`src/rtl/key_loader_pkg.sv`:
```
// Shared types and defaults for the write-once key loader.
// Parity checking is enabled by defining KEY_LOADER_PARITY_EN.
package key_loader_pkg;

  typedef enum logic [2:0] {
    IDLE   = 3'd0,
    SHIFT  = 3'd1,
    CHECK  = 3'd2,
    LOCKED = 3'd3,
    ERROR  = 3'd4
  } kl_state_t;

  localparam int KL_DEFAULT_KEY_W = 8;

endpackage

```
`src/rtl/key_shift_reg.sv`:
```
// Private MSB-first assembly register with saturating bit counter and running parity.
// The parity accumulator and its port exist only when KEY_LOADER_PARITY_EN is defined.
module key_shift_reg
  import key_loader_pkg::*;
#(
  parameter int KEY_W = KL_DEFAULT_KEY_W
) (
  input  logic             clk,
  input  logic             rst,
  input  logic             clear,
  input  logic             shift_en,
  input  logic             bit_in,
  output logic [KEY_W-1:0] data,
  output logic [KEY_W-1:0] data_next,
  output logic             full,
  output logic             last
`ifdef KEY_LOADER_PARITY_EN
  ,
  output logic             parity
`endif
);

  localparam int CNT_W = $clog2(KEY_W + 1);

  logic [CNT_W-1:0] count;

  // data_next lets the owner commit the key on the same edge the final bit arrives.
  assign data_next = (data << 1) | KEY_W'(bit_in);
  assign full      = (count == CNT_W'(KEY_W));
  assign last      = (count == CNT_W'(KEY_W - 1));

  always_ff @(posedge clk) begin
    if (rst || clear) begin
      data  <= '0;
      count <= '0;
    end else if (shift_en && !full) begin
      data  <= data_next;
      count <= count + CNT_W'(1);
    end
  end

`ifdef KEY_LOADER_PARITY_EN
  always_ff @(posedge clk) begin
    if (rst || clear) begin
      parity <= 1'b0;
    end else if (shift_en && !full) begin
      parity <= parity ^ bit_in;
    end
  end
`endif

endmodule

```
`src/rtl/key_loader.sv`:
```
// Write-once key delivery: serial load into a private register, atomic commit to key.
// Define KEY_LOADER_PARITY_EN to require a trailing even-parity bit before commit.
module key_loader
  import key_loader_pkg::*;
#(
  parameter int               KEY_W = KL_DEFAULT_KEY_W,
  parameter logic [KEY_W-1:0] DECOY = '0
) (
  input  logic             clk,
  input  logic             rst,
  input  logic             start,
  input  logic             ser_data,
  input  logic             ser_valid,
  output logic             ser_ready,
  output logic [KEY_W-1:0] key,
  output logic             key_valid,
  output logic             busy,
  output logic             err
);

  kl_state_t state, state_next;

  logic             accept;
  logic             clear;
  logic             shift_en;
  logic             load_key;
  logic             sr_full;
  logic             sr_last;
  logic [KEY_W-1:0] sr_data;
  logic [KEY_W-1:0] sr_data_next;
  logic [KEY_W-1:0] commit_val;
`ifdef KEY_LOADER_PARITY_EN
  logic             sr_parity;
`endif

  key_shift_reg #(
    .KEY_W(KEY_W)
  ) u_shift_reg (
    .clk       (clk),
    .rst       (rst),
    .clear     (clear),
    .shift_en  (shift_en),
    .bit_in    (ser_data),
    .data      (sr_data),
    .data_next (sr_data_next),
    .full      (sr_full),
    .last      (sr_last)
`ifdef KEY_LOADER_PARITY_EN
    ,
    .parity    (sr_parity)
`endif
  );

  assign accept = ser_valid && ser_ready;

  always_ff @(posedge clk) begin
    if (rst) begin
      state <= IDLE;
    end else begin
      state <= state_next;
    end
  end

  always_comb begin
    state_next = state;
    clear      = 1'b0;
    shift_en   = 1'b0;
    load_key   = 1'b0;
    commit_val = sr_data_next;
    case (state)
      IDLE: begin
        if (start) begin
          state_next = SHIFT;
          clear      = 1'b1;
        end
      end
      SHIFT: begin
        if (accept && !sr_full) begin
          shift_en = 1'b1;
          if (sr_last) begin
`ifdef KEY_LOADER_PARITY_EN
            state_next = CHECK;
`else
            state_next = LOCKED;
            load_key   = 1'b1;
`endif
          end
        end
      end
      CHECK: begin
        commit_val = sr_data;
`ifdef KEY_LOADER_PARITY_EN
        if (accept) begin
          if (ser_data == sr_parity) begin
            state_next = LOCKED;
            load_key   = 1'b1;
          end else begin
            state_next = ERROR;
          end
        end
`else
        state_next = IDLE;
`endif
      end
      LOCKED:  state_next = LOCKED;
      ERROR:   state_next = ERROR;
      default: state_next = IDLE;
    endcase
  end

  // The locked netlist only ever sees DECOY or a complete, checked key.
  always_ff @(posedge clk) begin
    if (rst) begin
      key <= DECOY;
    end else if (load_key) begin
      key <= commit_val;
    end
  end

  assign ser_ready = (state == SHIFT) || (state == CHECK);
  assign busy      = (state == SHIFT) || (state == CHECK);
  assign key_valid = (state == LOCKED);
`ifdef KEY_LOADER_PARITY_EN
  assign err       = (state == ERROR);
`else
  assign err       = 1'b0;
`endif

endmodule

```
`config.mk`:
```
export PLATFORM = ihp-sg13g2
export DESIGN_NAME = key_loader
export DESIGN_NICKNAME = d
export VERILOG_FILES = /design/src/rtl/key_loader_pkg.sv /design/src/rtl/key_shift_reg.sv /design/src/rtl/key_loader.sv
export SDC_FILE = /design/constraint.sdc
export NUM_CORES = 1
export LEC_CHECK = 0
export ABC_AREA = 0
export BUFFER_PORTS_ARGS = -buffer_cell sg13g2_buf_4
export CAP_MARGIN = 20
export CORE_AREA = 18 18 81 84
export CTS_CLUSTER_DIAMETER = 60
export DETAILED_ROUTE_END_ITERATION = 12
export DIE_AREA = 0 0 99 102
export PLACE_DENSITY_LB_ADDON = 0.08
export SETUP_SLACK_MARGIN = 0.5
export SLEW_MARGIN = 5
export SYNTH_ARGS = -nofsm -noshare
export SYNTH_HDL_FRONTEND = slang
export SYNTH_SLANG_ARGS = --single-unit
```
`constraint.sdc`:
```
create_clock -name clk -period 1.7 [get_ports clk]
set_input_delay 0.085 -clock clk [delete_from_list [all_inputs] [get_ports clk]]
set_output_delay 0.085 -clock clk [all_outputs]
set_load 0.005 [all_outputs]
```
==> metrics.csv, run 1 <==
metric,value,unit
status,finished clean,
num_tap_cells,0,
finalSetupViolations,0,
gr-total-overflow,0,
area_growth,19.79,%
avgSynthCellArea,16.90,sq um
synth_top_cells_by_area,"sg13g2_dfrbpq_1, sg13g2_a21oi_1, sg13g2_nand2_1",
critical_path_class,reg2reg,
total_leakage_power,113.1,nW
post_drt_wl_per_cell,19.03,um
power,0.9061,mW
vdd.ir_drop.worst,5.098,mV
fmax,915.8,MHz
min_path_cells,2,
power_density,389.3,nW/um^2
largest_net_degree_at_the_start_of_global_routing,9,
cpLargestDelayFamily,simple AND/OR/NAND/NOR gates,
setup.reg_to_reg.worst_slack,0.61,ns
commonest_cells_after_routing_fill_and_taps_aside,"sg13g2_dfrbpq_1, sg13g2_tiehi, sg13g2_nand2_1, sg13g2_a21oi_1, sg13g2_buf_4",
cpMaxStageDelayCell,sg13g2_dfrbpq_1,
first_global_vias,869,
drv_fanout,0,
final_tns_setup,0,ns
yosysSeqAreaShare,55.46,%
postSynthCellCount,115,
die-height,102,um
place_worst_setup_slack,0.5448,ns
ys_seq_elements,22,
clock-skew-final,0.008535,ns
critical_path_required,1.77,ns
synth-warning-count,1,
drt_pass_1_iters,4,
final_critical_path_setup_slack,0.6081,ns
clock_tree.root_cell,sg13g2_buf_2,
routed_via_density,5.500,
die_w,99,um
floorplan.die_area,10100,sq um
drt_wl_total,2930,um
place_congestion,0.4355,
critical_path.reg2reg.startpoint,u_shift_reg.count[0]$_SDFFE_PP0P_,
vias,847,
pin_slew_with_the_least_headroom_to_its_limit,0.3279,ns
startpoint,u_shift_reg.count[0]$_SDFFE_PP0P_,
grt_first_pass_wirelength,4896,um
final.min_clock_period,1.092,ns
final_cells,154,
crit_chain,nand4_1 -> buf_4 -> nor4_2 -> buf_2 -> nand2_1 -> a21oi_1,
dp.cells,144,
ff2ff_path_depth,6,
n_antenna_cell,0,
clk_transition_reported_paths,0.07,ns
start_kind,flip-flop,
post_route_cells_drive_above_1_share,16.88,%
worst_path_largest_cell_delay,0.27,ns
initialDrtViolationCount,27,
cts_buf_count,5,
rows,17,
grtUsageTotal,4.516,%
dpl_hpwl,2202,um
ctsResizeCount,0,
synth_cell_types,24,
cp.buffers_inverters,2,
class_of_the_tightest_hold_or_removal_check,in2reg,
final-hold-violation-count,0,
core-area,4010,sq um
place.port_buffers,15,
max_slew_margin,86.92,%
boundaryPins,17,
min_period_over_period,64.23,%
synth.cell_area,1943,sq um
drc,0,
critical_path_arrival,1.16,ns
holdCritStartpoint,rst,
worstSetupPathDepth,6,
cts.sinks,22,
synthDominantCellAreaShare,55.46,%
ant_nets,0,
clock_latency_of_the_later_clocked_register_in_the_worst_skew_pair,0.19,ns
rsz0062_at_grt,no,
cts_tree,done,
cts_htree_levels,2,
design.final.nets,159,
worstSetupEndpointType,flip-flop,
starting_density,48.46,%
slew_violations,0,
worst-path-max-fanout,7,
clockBufferDepth,2,
grt_antenna_before_repair,0,
synth_top_cell_by_area,sg13g2_dfrbpq_1,
max_cap_violations,0,
[worst register-to-register path, stage delays in order, from the launching register on]
cell and delay, ns:
sg13g2_dfrbpq_1 0.27, sg13g2_nand4_1 0.16, sg13g2_buf_4 0.12, sg13g2_nor4_2 0.13
sg13g2_buf_2 0.14, sg13g2_nand2_1 0.07, sg13g2_a21oi_1 0.07
[metrics by stage]
stage	instance area [sq um]	hold slack (ns)	utilization, %
3_3_place_gp	2241	0.2385	55.88
6_report	2328	0.03175	58.05
5_1_grt	2328	0.007032	58.05
2_1_floorplan	2096	0.1413	-
3_5_place_dp	2241	0.2370	55.88
4_1_cts	2313	0.02895	57.69
[registers in the layout (all words and copies together), names as in the netlist]
name               count
state                  3
key                    8
u_shift_reg.data       7
u_shift_reg.count      4
[report_power, final]
part,switching [mW],internal [mW]
Combinational,0.0208,0.0124
Clock,0.110,0.0625
Sequential,0.00345,0.697
Total,0.134,0.772
[layer usage]
layer | global-route usage [%] | vias to the layer above | part of all wire, % | wire length (um)
Metal2 | 11.28 | 367 | 54 | 1571
Metal4 | 0 | 0 | 1.2 | 34
Metal3 | 7.172 | 18 | 45 | 1324
Metal5 | 0 | - | 0 | 0
Metal1 | - | 462 | - | -
[final timing paths]
path / to
worst max-delay path: key[5]$_SDFFE_PP0P_
worst min-delay path: state[0]$_SDFFE_PP0P_
worst max register to register: key[5]$_SDFFE_PP0P_
worst min register to register: key[6]$_SDFFE_PP0P_
[layout make-up]
type	count	area, sq um
inverter	3	16.33
clock inverter	2	10.89
multi-input combinational	78	740.3
sequential	22	1078
clock buffer	5	45.36
tie	23	166.9
fill	226	1682
timing repair buffer	21	270.3
[timing repair]
item / 4_1_cts / 5_1_grt
setup buffers: 2 / 1
pin swaps: 1 / 1
hold buffers: 0 / 0
endpoints found under the setup margin: 1 / 8
hold endpoints to repair: 0 / 0
[cell usage after synthesis]
cell,number
sg13g2_a21o_1,1
sg13g2_a21oi_1,17
sg13g2_and3_1,1
sg13g2_buf_1,6
sg13g2_buf_2,3
sg13g2_buf_8,1
sg13g2_dfrbpq_1,22
sg13g2_inv_1,3
sg13g2_nand2_1,17
sg13g2_nand2b_1,1
sg13g2_nand3_1,9
sg13g2_nand3b_1,1
sg13g2_nand4_1,2
sg13g2_nor2_1,8
sg13g2_nor2b_1,1
sg13g2_nor3_1,4
sg13g2_nor4_1,1
sg13g2_nor4_2,2
sg13g2_o21ai_1,7
sg13g2_or4_2,2
sg13g2_tiehi,1
sg13g2_tielo,1
sg13g2_xnor2_1,3
sg13g2_xor2_1,1
[kinds of logic (layout without fill, tap and decap cells)]
family	count (synthesis)	count (layout)	share of synthesized area, %
AOI/OAI and AO/OA	25	25	11.86
xor gates and xnor gates	4	4	2.988
buffers and inverters	13	31	5.696
DFF	22	22	55.46
other	2	23	0.7470
and+or+nand+nor	49	49	23.25
(Power assumes the default switching activity.)
==> run 2, diff against run 1 <==
--- a/config.mk
+++ b/config.mk
@@ -5,13 +5,13 @@
 export SDC_FILE = /design/constraint.sdc
 export NUM_CORES = 1
 export LEC_CHECK = 0
-export ABC_AREA = 0
+export ABC_AREA = 1
 export BUFFER_PORTS_ARGS = -buffer_cell sg13g2_buf_4
 export CAP_MARGIN = 20
-export CORE_AREA = 18 18 81 84
+export CORE_AREA = 18 18 83 86
 export CTS_CLUSTER_DIAMETER = 60
 export DETAILED_ROUTE_END_ITERATION = 12
-export DIE_AREA = 0 0 99 102
+export DIE_AREA = 0 0 101 104
 export PLACE_DENSITY_LB_ADDON = 0.08
 export SETUP_SLACK_MARGIN = 0.5
 export SLEW_MARGIN = 5
==> constraint.sdc (replaced) <==
create_clock -name clk -period 1.1 [get_ports clk]
set_input_delay 0.055 -clock clk [delete_from_list [all_inputs] [get_ports clk]]
set_output_delay 0.055 -clock clk [all_outputs]
set_load 0.005 [all_outputs]
==> metrics.csv, run 2 <==
metric,value,unit
status,finished clean,
max_slew_margin,90.46,%
cts_htree_levels,2,
critical_path_required,1.19,ns
die-height,104,um
power.share.sequential,71.7,%
largest_net_degree_at_the_start_of_global_routing,9,
fmax,952.1,MHz
n_antenna_cell,0,
regArea,1150,sq um
power.switching,0.2809,mW
synth_cell_types,25,
drt_pass_1_iters,4,
final_critical_path_setup_slack,0.04968,ns
drc,0,
synth-warning-count,1,
total_leakage_power,82.94,nW
final.min_clock_period,1.050,ns
vias,1288,
postSynthCellCount,158,
ys_seq_elements,23,
rows,17,
power_density,496.8,nW/um^2
die_w,101,um
grt_antenna_before_repair,0,
proportion_of_power_drawn_by_the_clock_network,17.6,%
nFillCells,155,
place_worst_setup_slack,0.05804,ns
clk_transition_reported_paths,0.07,ns
pin_slew_with_the_least_headroom_to_its_limit,0.2391,ns
cts_tree,done,
area_growth,42.62,%
drt_wl_total,4818,um
first_global_vias,1222,
cts_buf_count,5,
num_tap_cells,0,
class_of_the_tightest_hold_or_removal_check,in2reg,
routed_via_density,5.344,
design.final.nets,245,
place_congestion,0.4621,
critical_path_arrival,1.14,ns
mostFrequentLayoutCell,sg13g2_buf_1,
min_period_over_period,95.48,%
p_int,1.348,mW
start_kind,flip-flop,
synth_top_cell_by_area,sg13g2_dfrbpq_1,
reg_top3,"key: 8 flops, u_shift_reg.data: 8 flops, u_shift_reg.count: 4 flops",
vdd.ir_drop.worst,4.223,mV
max_cap_violations,0,
core-area,4133,sq um
worst-path-max-fanout,5,
synth.most_common_cell,sg13g2_nand2_1,
synth-main-ff-cell,sg13g2_dfrbpq_1,
critical_path_class,reg2reg,
commonest_cells_after_routing_fill_and_taps_aside,"sg13g2_buf_1, sg13g2_tiehi, sg13g2_nor2_1, sg13g2_nand2_2, sg13g2_nor2b_1",
grtUsageTotal,6.320,%
clock_tree.root_cell,sg13g2_buf_2,
initialDrtViolationCount,142,
power_switching_share,17.25,%
place.port_buffers,15,
starting_density,55.62,%
gr-total-overflow,0,
floorplan.die_area,10500,sq um
cts.sinks,23,
final_tns_setup,0,ns
post_route_cells_drive_above_1_share,38.59,%
clockBufferDepth,2,
post_drt_wl_per_cell,19.99,um
drv_fanout,0,
dpl_hpwl,2822,um
ant_nets,0,
yosysSeqAreaShare,49.01,%
avgSynthCellArea,14.55,sq um
part_of_the_power_in_combinational_logic,10.8,%
grt_first_pass_wirelength,7236,um
finalSetupViolations,0,
synth_commonest_cells,"sg13g2_nand2_1, sg13g2_dfrbpq_1, sg13g2_nor2_1",
rsz0062_at_grt,yes,
worstSetupEndpointType,flip-flop,
synth.cell_area,2299,sq um
slew_violations,0,
area_used_by_multi_input_combinational_logic,1081,sq um
clock-skew-final,0.01123,ns
boundaryPins,17,
final-hold-violation-count,0,
synth_top_cells_by_area,"sg13g2_dfrbpq_1, sg13g2_nand2_1, sg13g2_nor2b_1",
synthDominantCellAreaShare,49.01,%
clock_latency_of_the_later_clocked_register_in_the_worst_skew_pair,0.20,ns
## run 2: cell types whose count changed in the layout (fill, tap and decap cells not counted), sizes merged, moves of 2 or more
cell	previous run	this run
or4	2	0
buf	26	66
a21oi	17	13
nand2	17	30
nor2	8	21
nand3	9	2
inv	5	19
nor4	3	1
nor3	4	16
xnor2	3	1
nand4	2	0
nor2b	1	19
o21ai	7	3
## run 2: worst paths after layout
kind	from	endpoint	slack, ns	depth (start not counted)
min reg2reg	u_shift_reg.data[7]$_SDFFE_PP0P_	u_shift_reg.data[7]$_SDFFE_PP0P_	0.33	2
min	ser_data	u_shift_reg.data[0]$_SDFFE_PP0P_	0.05	3
max	state[0]$_SDFFE_PP0P_	key[4]$_SDFFE_PP0P_	0.05	8
max reg2reg	state[0]$_SDFFE_PP0P_	key[4]$_SDFFE_PP0P_	0.05	8
## run 2: logic make-up after synthesis
| logic type | count (synthesis) | synth area share [%] |
|---|---|---|
| AO/OA/AOI/OAI | 16 | 8.208 |
| other | 2 | 0.6314 |
| flip-flops | 23 | 49.01 |
| XOR/XNOR | 1 | 0.6314 |
| buffers and inverters | 25 | 7.972 |
| AND/OR/NAND/NOR | 91 | 33.54 |
## run 2: layout make-up
| class | count | area share [%] |
|---|---|---|
| timing repair buffer | 60 | 21.03 |
| clock buffer | 7 | 1.826 |
| inverter | 18 | 3.597 |
| tie | 24 | 5.313 |
| multi-input combinational | 108 | 32.98 |
| clock inverter | 1 | 0.1660 |
| sequential | 23 | 35.09 |
## run 2: metal layers
metal   up-vias  global-route usage (%)  wire (um)
Metal4        0                       0        496
Metal1      647                       -          -
Metal2      563                   19.19       2693
Metal3       78                   7.876       1628
Metal5        -                       0          0
## run 2: per-stage QoR
stage | power, mW | std cells | util, % | hold slack [ns] | instance area (sq um)
floorplan | 1.274 | 180 | - | 0.1137 | 2471
global placement | 1.310 | 196 | 65.14 | 0.2026 | 2693
detailed placement | 1.314 | 196 | 65.14 | 0.2069 | 2693
CTS | 1.613 | 229 | 73.27 | 0.02667 | 3028
global route | 1.691 | 241 | 79.32 | 0.01809 | 3279
finish | 1.629 | 241 | 79.32 | 0.04783 | 3279
## run 2: power by group through the flow
| stage | combinational, mW | sequential, mW | clock, mW |
|---|---|---|---|
| 2_1_floorplan | 0.0897 | 1.18 | 0 |
| 3_3_place_gp | 0.123 | 1.19 | 0 |
| 3_5_place_dp | 0.126 | 1.19 | 0 |
| 4_1_cts | 0.153 | 1.16 | 0.295 |
| 5_1_grt | 0.191 | 1.16 | 0.336 |
| 6_report | 0.175 | 1.17 | 0.286 |
## run 2: worst max-delay path: stages, from the launching register on
cell	delay, ns
sg13g2_dfrbpq_2	0.22
sg13g2_buf_1	0.09
sg13g2_nor3_2	0.12
sg13g2_buf_1	0.12
sg13g2_buf_2	0.12
sg13g2_nor2b_1	0.06
sg13g2_a21oi_2	0.08
sg13g2_nand2_2	0.06
sg13g2_nor2b_1	0.07
## run 2: what timing repair did
action	in CTS	in global routing
gates resized for setup	25	34
setup buffers	24	12
setup endpoints to repair	26	32
hold buffers	1	0
pin swaps	9	5
endpoints found under the hold margin	2	0
==> run 3, diff against run 2 <==
--- a/config.mk
+++ b/config.mk
@@ -8,12 +8,16 @@
 export ABC_AREA = 1
 export BUFFER_PORTS_ARGS = -buffer_cell sg13g2_buf_4
 export CAP_MARGIN = 20
-export CORE_AREA = 18 18 83 86
+export CELL_PAD_IN_SITES_DETAIL_PLACEMENT = 1
+export CELL_PAD_IN_SITES_GLOBAL_PLACEMENT = 1
+export CORE_AREA = 18 18 91 94
 export CTS_CLUSTER_DIAMETER = 60
 export DETAILED_ROUTE_END_ITERATION = 12
-export DIE_AREA = 0 0 101 104
+export DIE_AREA = 0 0 109 112
+export HOLD_SLACK_MARGIN = 0.1
 export PLACE_DENSITY_LB_ADDON = 0.08
 export SETUP_SLACK_MARGIN = 0.5
+export SKIP_LAST_GASP = 1
 export SLEW_MARGIN = 5
 export SYNTH_ARGS = -nofsm -noshare
 export SYNTH_HDL_FRONTEND = slang
==> metrics.csv, run 3 (synthesis results as in run 2) <==
metric,value,unit
commonest_cells_after_routing_fill_and_taps_aside,"sg13g2_buf_1, sg13g2_tiehi, sg13g2_nand2_1, sg13g2_buf_4",
status,finished clean,
start_kind,flip-flop,
reg_top3,"key: 8 flops, u_shift_reg.data: 8 flops, u_shift_reg.count: 4 flops",
worstSetupEndpointType,primary output,
place_congestion,0.4763,
critical_path_arrival,1.03,ns
initialDrtViolationCount,64,
num_tap_cells,0,
cts.sinks,23,
final.min_clock_period,1.084,ns
grtUsageTotal,5.672,%
floorplan.die_area,12210,sq um
holdWs,0.09064,ns
core-area,5206,sq um
grt_first_pass_wirelength,7624,um
hold_buffers,3,
regArea,1139,sq um
drt_wl_total,5998,um
post_route_cells_drive_above_1_share,36.78,%
final_critical_path_setup_slack,0.01646,ns
design.final.nets,246,
cts_tree,done,
mostFrequentLayoutCell,sg13g2_buf_1,
cts_htree_levels,2,
place.port_buffers,15,
largest_net_degree_at_the_start_of_global_routing,9,
vdd.ir_drop.worst,6.131,mV
critical_path_required,1.04,ns
vias,1267,
final_tns_setup,0,ns
rows,19,
area_used_by_multi_input_combinational_logic,1109,sq um
clockBufferDepth,2,
critical_path_class,reg2out,
clock_tree.root_cell,sg13g2_buf_4,
finalSetupViolations,0,
pin_slew_with_the_least_headroom_to_its_limit,0.1920,ns
die-height,112,um
clock-skew-final,0.004666,ns
max_cap_violations,0,
rsz0062_at_grt,yes,
setup.reg_to_reg.worst_slack,0.02,ns
min_period_over_period,98.50,%
nFillCells,357,
place_worst_setup_slack,0.04518,ns
drc,0,
drt_pass_1_iters,4,
post_drt_wl_per_cell,24.79,um
first_global_vias,1214,
routed_via_density,5.236,
area_growth,48.62,%
cts_buf_count,5,
starting_density,44.16,%
total_leakage_power,108.8,nW
clk_transition_reported_paths,0.05,ns
die_w,109,um
drv_fanout,0,
slew_violations,0,
n_antenna_cell,0,
fmax,922.9,MHz
boundaryPins,17,
final-hold-violation-count,0,
ant_nets,0,
max_slew_margin,92.34,%
gr-total-overflow,0,
worst-path-max-fanout,3,
clock_latency_of_the_later_clocked_register_in_the_worst_skew_pair,0.19,ns
class_of_the_tightest_hold_or_removal_check,in2reg,
dpl_hpwl,3030,um
power_density,527.3,nW/um^2
grt_antenna_before_repair,0,
==> run 3: changes by cell type in the layout (fill, tap and decap cells not counted), sizes merged <==
cell and delta:
dlygate4sd3 +2, buf -1
==> run 3: critical path, cell delays in order, from the launching register on <==
cell and delay (ns):
sg13g2_dfrbpq_2 0.21, sg13g2_inv_2 0.05, sg13g2_buf_1 0.08, sg13g2_buf_1 0.07, sg13g2_buf_1 0.06, sg13g2_buf_1 0.06, sg13g2_buf_1 0.08, sg13g2_nor3_2 0.10
sg13g2_buf_4 0.12
==> run 3: routing by layer <==
metal / vias up / track usage, % / wire length, um
Metal1: 652 / - / -
Metal2: 583 / 16.45 / 3668
Metal3: 32 / 7.594 / 2114
Metal4: 0 / 0 / 215
Metal5: - / 0 / 0
==> run 3: path summary, 6_finish.rpt <==
check,start,to,cells past startpoint
hold reg to reg,u_shift_reg.count[1]$_SDFFE_PP0P_,u_shift_reg.count[1]$_SDFFE_PP0P_,2
hold / removal,rst,u_shift_reg.count[1]$_SDFFE_PP0P_,4
setup / recovery,state[0]$_SDFFE_PP0P_,key_valid,8
setup reg to reg,state[0]$_SDFFE_PP0P_,key[4]$_SDFFE_PP0P_,10
==> run 3: where the power goes <==
group / total (mW) / switching [mW] / internal, mW
Clock: 0.388 / 0.196 / 0.191
Combinational: 0.239 / 0.117 / 0.122
Sequential: 1.18 / 0.0175 / 1.16
==> run 3: cell type report <==
cell class	count	share of cell area, %
multi-input combinational	108	32.45
sequential	23	33.35
clock buffer	7	2.549
inverter	18	3.505
tie	24	5.098
timing repair buffer	61	22.89
clock inverter	1	0.1593
==> run 3: stage by stage <==
stage                     area (sq um)  utilization, %  power, mW  instances
after global placement            2687           51.62      1.314        195
final                             3417           65.63      1.801        242
after global routing              3417           65.63      1.864        242
after floorplan                   2471               -      1.274        180
after CTS                         3143           60.37      1.751        231
after detailed placement          2687           51.62      1.318        195
==> run 3: repair_timing <==
action | in CTS | in global routing
pin swaps | 9 | 10
gates cloned | 0 | 0
hold endpoints to repair | 4 | 1
endpoints found under the setup margin | 26 | 26
setup buffers | 25 | 11
gates resized for setup | 23 | 32
